**src/rtl/fifo_wr_arb.sv**
```systemverilog
// fifo_wr_arb: two-requester arbiter driving one FIFO write port.
// Define FIFO_ARB_FIXED_PRIO_EN for fixed priority; default is round-robin with bursts.
module fifo_wr_arb #(
  parameter int DATA_WIDTH = 8,
  parameter int BURST_LEN  = 4
) (
  input  logic                  wr_clk_arb,
  input  logic                  wr_rst_arb,
  input  logic                  full_arb,
  input  logic                  req0_valid_arb,
  input  logic                  req1_valid_arb,
  input  logic [DATA_WIDTH-1:0] req0_data_arb,
  input  logic [DATA_WIDTH-1:0] req1_data_arb,
  output logic                  req0_ready_arb,
  output logic                  req1_ready_arb,
  output logic                  wr_inc_arb,
  output logic [DATA_WIDTH-1:0] wr_data_arb,
  output logic                  grant_id_arb,
  output logic                  busy_arb
);

  typedef enum logic [1:0] {
    IDLE = 2'd0,
    LOAD = 2'd1,
    PUSH = 2'd2
  } state_t;

  state_t                  state_q, state_d;
  logic                    win_q, win_d;
  logic                    gid_q, gid_d;
  logic [DATA_WIDTH-1:0]   data_q, data_d;
  logic                    any_req;
  logic                    both_req;
  logic                    pick;
  logic                    rdy0, rdy1, inc;

  assign any_req  = req0_valid_arb | req1_valid_arb;
  assign both_req = req0_valid_arb & req1_valid_arb;

`ifdef FIFO_ARB_FIXED_PRIO_EN
  // Requester 0 always wins when it is valid
  assign pick = ~req0_valid_arb;
`else
  localparam logic [3:0] BL = 4'(BURST_LEN);

  logic       last_q, last_d;
  logic [3:0] cnt_q, cnt_d;
  logic       keep;

  // cnt counts words already written in the current run; zero means no run
  assign keep = (cnt_q != 4'd0) && (cnt_q < BL);
  assign pick = !req0_valid_arb ? 1'b1 :
                !req1_valid_arb ? 1'b0 :
                keep            ? last_q : ~last_q;

  // Burst bookkeeping: clear without contention, count writes per owner
  always_comb begin
    last_d = last_q;
    cnt_d  = cnt_q;
    if (state_q == IDLE && any_req && !full_arb && !both_req)
      cnt_d = 4'd0;
    if (wr_inc_arb) begin
      if (gid_q == last_q) begin
        if (cnt_q != 4'hf)
          cnt_d = cnt_q + 4'd1;
      end else begin
        last_d = gid_q;
        cnt_d  = 4'd1;
      end
    end
  end

  // Last-grant and burst counter registers; reset favours requester 0
  always_ff @(posedge wr_clk_arb) begin
    if (wr_rst_arb) begin
      last_q <= 1'b1;
      cnt_q  <= 4'd0;
    end else begin
      last_q <= last_d;
      cnt_q  <= cnt_d;
    end
  end
`endif

  // Next-state and handshake outputs; reset suppresses every pulse
  always_comb begin
    state_d = state_q;
    win_d   = win_q;
    gid_d   = gid_q;
    data_d  = data_q;
    rdy0    = 1'b0;
    rdy1    = 1'b0;
    inc     = 1'b0;
    unique case (state_q)
      IDLE: begin
        if (any_req && !full_arb) begin
          win_d   = pick;
          state_d = LOAD;
        end
      end
      LOAD: begin
        rdy0    = ~win_q & ~wr_rst_arb;
        rdy1    = win_q & ~wr_rst_arb;
        data_d  = win_q ? req1_data_arb : req0_data_arb;
        gid_d   = win_q;
        state_d = PUSH;
      end
      PUSH: begin
        if (!full_arb) begin
          inc     = ~wr_rst_arb;
          state_d = IDLE;
        end
      end
      default: state_d = IDLE;
    endcase
  end

  // State, winner, grant and held word registers
  always_ff @(posedge wr_clk_arb) begin
    if (wr_rst_arb) begin
      state_q <= IDLE;
      win_q   <= 1'b0;
      gid_q   <= 1'b0;
      data_q  <= '0;
    end else begin
      state_q <= state_d;
      win_q   <= win_d;
      gid_q   <= gid_d;
      data_q  <= data_d;
    end
  end

  assign req0_ready_arb = rdy0;
  assign req1_ready_arb = rdy1;
  assign wr_inc_arb     = inc;
  assign wr_data_arb    = data_q;
  assign grant_id_arb   = gid_q;
  assign busy_arb       = (state_q != IDLE);

endmodule

```
**config.mk**
```make
export PLATFORM = ihp-sg13g2
export DESIGN_NAME = fifo_wr_arb
export DESIGN_NICKNAME = d
export VERILOG_FILES = /design/src/rtl/fifo_wr_arb.sv
export SDC_FILE = /design/constraint.sdc
export NUM_CORES = 1
export LEC_CHECK = 0
export BUFFER_PORTS_ARGS = -buffer_cell sg13g2_buf_2
export CAP_MARGIN = 20
export CORE_AREA = 18 18 81 84
export CTS_BUF_LIST = sg13g2_buf_4 sg13g2_buf_8
export CTS_CLUSTER_SIZE = 7
export DETAILED_ROUTE_END_ITERATION = 8
export DIE_AREA = 0 0 99 102
export GPL_ROUTABILITY_DRIVEN = 0
export PLACE_DENSITY = 0.8
export SYNTH_ARGS = -nofsm -noshare
export SYNTH_HDL_FRONTEND = slang
export SYNTH_SLANG_ARGS = --single-unit
```
**constraint.sdc**
```tcl
create_clock -name wr_clk_arb -period 1.6 [get_ports wr_clk_arb]
set_input_delay 0 -clock wr_clk_arb [delete_from_list [all_inputs] [get_ports wr_clk_arb]]
set_output_delay 0 -clock wr_clk_arb [all_outputs]
set_load 0.05 [all_outputs]
```
; Word level (Yosys, flattened, before mapping)
; Cells that the tools add are included.
[op_classes]
add_sub_neg = 1
n_lt_le_gt_ge = 1
eq_ne = 6
n_mux = 15
n_bitwise = 8
n_reduce_logical = 13
[op_table]
columns = op, count
row1 = $mux W4, 4
row2 = $mux W8, 1
row3 = $mux W1, 7
row4 = $pmux W2 S3, 1
row5 = $reduce_and A2 Y1, 3
row6 = $logic_and A1 B1 Y1, 5
row7 = $add A4 B1 Y4 const B, 1
row8 = $lt A4 B3 Y1 const B, 1
row9 = $mux W2, 2
row10 = $ne A4 B4 Y1 const B, 1
row11 = $not A1 Y1, 4
row12 = $reduce_bool A4 Y1, 1
row13 = $and A1 B1 Y1, 3
row14 = $eq A2 B1 Y1 const B, 1
row15 = $eq A2 B2 Y1 const B, 1
row16 = $logic_not A1 Y1, 2
row17 = $logic_not A2 Y1, 1
row18 = $ne A2 B1 Y1 const B, 1
row19 = $ne A2 B2 Y1 const B, 1
row20 = $reduce_bool A2 Y1, 1
row21 = $eq A1 B1 Y1, 1
row22 = $or A1 B1 Y1, 1
[word_totals]
regBits = 17
input_bits = 21
out_inout_bits = 13
word_cells = 50

; Logic depth before layout (Yosys ltp)
[depth]
ltp_word = 8
depth_mapped = 7
depth_no_buf = 5

; Worst setup path after synthesis
; OpenSTA, ideal clock, no wires.
[synth_path]
kind = reg-to-output
startpoint = reg state_q[1]
endpoint = out req0_ready_arb
arrival_ps = 956
required_time_ps = 1600
slack_ps = 644
stages_incl_launch_ff = 4
path_buffers = 1
cell_sequence = dfrbpq_1 > nand2b_1 > buf_1 > nor3_1
[synth_via]
elab_chain_len = 2
[synth_lines]
columns = item, line
row1 = from (decl), 28  ; state_t state_q, state_d;
row2 = from (signal assigned), 126  ; state_q <= state_d;
row3 = $eq A2 B1 Y1, 94  ; unique case (state_q)
row4 = $mux W1, 94
row5 = to (decl), 14  ; output logic req0_ready_arb,
; Every way passes these cells.

; Worst setup path after layout
; Same ends and word-level chain as after synthesis.

==> results_dict.tcl <==
set metrics [dict create \
    cts_num_sinks 17 \
    worst_ir_drop_vdd_uv 1430 \
    max_freq_mhz 956 \
    fin_util 0.568 \
    critPathCaptureType "primary output" \
    grt_pass1_vias 979 \
    drv_slew 0 \
    routed.top_layer "Metal4" \
    wl_metal2_um 1720 \
    cts.path.max_buffers 2 \
    fin_skew_ns 0.00569 \
    critical_path_class "flip-flop to primary output" \
    intPower_mw 0.765 \
    fin_crit_sh 0.653 \
    antenna_found_initial 0 \
    synth-seq-cells 17 \
    seq_power_share 0.636 \
    grt_first_pass_wirelength_um 5770 \
    grt_max_degree 9 \
    post_cts_resized 0 \
    cts-htree-levels 2 \
    setup_viol_count_final 0 \
    synth_xor_area_frac 0.0165 \
    avgRoutedWirePerCell_um 20.8 \
    drv_fanout 0 \
    maxCapViolations 0 \
    slew_headroom 0.926 \
    wl_metal3_um 1600 \
    crit_arrival_ns 1.05 \
    min_period_ns 1.05 \
    root_buffer "buf_4" \
    via_per_inst 5.51 \
    synth-seq-area-share 0.472 \
    drt-total-wl_um 3540 \
    grt-ovfl-total 0 \
    avgSynthCellArea_um2 15.9 \
    dieArea_um2 10100 \
    muxShareOfSynthArea 0.0823 \
    syn_to_final_growth_pct 29.1 \
    num_vias 937 \
    synth_top_area_cell "dfrbpq_1" \
    drtIter0Drc 41 \
    num_rows 17 \
    synthFlopType "dfrbpq_1" \
    drc 0 \
    yosys.area_share.simple 0.281 \
    ant_nets 0 \
    taps 0 \
    top_level_ports 34 \
    fin_nets 190 \
    status "finished clean" \
    combPwrFrac 0.130 \
    synth.distinct_cells 28 \
    routed-wl-metal4_um 217 \
    rsz0062_at_grt "no" \
    dieWidth_um 99 \
    synth_comb_area_leader "simple AND/OR/NAND/NOR gates" \
    clk_pin_slew_ns 0.04 \
    rrSetupSlack_ns 0.63 \
    yosysMostFrequentCell "nor2_1" \
    fin_tns_setup_ns 0 \
    cts_made_buffers 5 \
    syn-cell-area_um2 1760 \
    synth_common_cells "nor2_1 (18), dfrbpq_1 (17), nor3_1 (13)" \
    die_h_um 102 \
    synth_top_cell_area_share 0.472 \
    p_clk_frac 0.235 \
    crit_slowest_cell "dfrbpq_1" \
    synthTopCellsByArea "dfrbpq_1 (47%), mux2_1 (8.2%), nor2_1 (7.4%)" \
    cp.required_ns 1.60 \
    syn_inst 111 \
    startpoint_type "flip-flop" \
    num_antenna_cells 0 \
    path_cells "nand2b_1 -> buf_1 -> nor3_1 -> buf_2" \
    cts_tree "done" \
    switching_power_mw 0.183 \
    insertion_delay_ns 0.19 \
    cp_slowest_stage_delay_ns 0.21 \
    grtUsageTotal 0.0539 \
    hold_viol_final 0 \
    crit_fanout 8 \
    power.density_nw_per_um2 416 \
    port-buffer-count 33 \
    start_util 0.440 \
    hold_class "input port to flip-flop" \
    place_hpwl_um 2900 \
    drive_gt1_frac 0.235 \
    worst_slew_pin_slew_ns 0.185 \
    p_leak_nw 119 \
    coreArea_um2 4010 \
    post-cts-setup-buffer-count 0 \
    dr.pass1.iters 4 \
    ys_warn_count 1 \
    synth_compound_area_frac 0.0854 \
    switching_share 0.193 \
]
area by class of cell:
cell class | count | area, um2
Sequential cell | 17 | 833
Timing Repair Buffer | 40 | 368
Multi-Input combinational cell | 81 | 820
Fill cell | 230 | 1730
Inverter | 7 | 43.5
Clock inverter | 3 | 16.3
Clock buffer | 5 | 72.6
Tie cell | 17 | 123
per-stage QoR:
step / instances / cell area, um2 / hold slack (ns) / setup WS [ns] / power [mW]
final: 170 / 2280 / 0.0346 / 0.554 / 0.948
after global routing: 170 / 2280 / 0.0318 / 0.463 / 0.994
after CTS: 170 / 2280 / 0.0235 / 0.532 / 0.957
after detailed placement: 160 / 2160 / 0.154 / 0.661 / 0.728
after global placement: 160 / 2160 / 0.151 / 0.680 / 0.726
after floorplan: 127 / 1880 / 0.0587 / 0.644 / 0.688
registers in the layout (all words and copies together) (netlist names):
signal	count
state_q	2
wr_data_arb	8
grant_id_arb	1
win_q	1
cnt_q	4
last_q	1
path summary, 6_finish.rpt:
kind,startpoint,end,cells after the start
setup / recovery,state_q[1],req0_ready_arb,4
hold / removal,req1_valid_arb,win_q,3
setup reg to reg,state_q[0],cnt_q[1],4
hold reg to reg,wr_data_arb[7],wr_data_arb[7],2
power groups by stage:
| stage | registers, mW | clock network, mW | logic, mW |
|---|---|---|---|
| after detailed placement | 0.609 | 0 | 0.119 |
| after floorplan | 0.629 | 0 | 0.0595 |
| final | 0.603 | 0.223 | 0.123 |
| after global placement | 0.609 | 0 | 0.117 |
| after global routing | 0.604 | 0.256 | 0.135 |
| after CTS | 0.603 | 0.231 | 0.123 |
placed cells by master, fill, tap and decap left out, drive strengths merged, types with 5 or more instances in the layout:
| master | netlist | routed |
|---|---|---|
| o21ai | 5 | 5 |
| tiehi | 1 | 17 |
| inv | 7 | 10 |
| nor2 | 18 | 18 |
| nand2 | 7 | 7 |
| mux2 | 8 | 8 |
| buf | 5 | 43 |
| dfrbpq | 17 | 17 |
| a21oi | 5 | 5 |
| nor3 | 13 | 13 |
worst max-delay path: cells and delay by family, from the launching register on:
kind | cells | cell delay (ns)
simple gates | 2 | 0.29
buf+inv | 2 | 0.35
flops | 1 | 0.21
repair_timing:
action	4_1_cts	5_1_grt
hold buffers	2	0
setup endpoints to repair	0	0
hold endpoints to repair	3	0
per-layer routing:
metal	vias to the layer above	GRT usage
Metal1	493	-
Metal4	0	0.00517
Metal3	34	0.0799
Metal2	410	0.137
Metal5	-	0
kinds of logic (layout without fill, tap and decap cells):
logic type | after synthesis | in the layout
buf+inv | 12 | 55
compound gates | 14 | 14
flops | 17 | 17
simple gates | 57 | 57
other cells | 1 | 17
xor+xnor | 2 | 2
mux | 8 | 8
No activity file was read; power rests on OpenSTA's default activity.
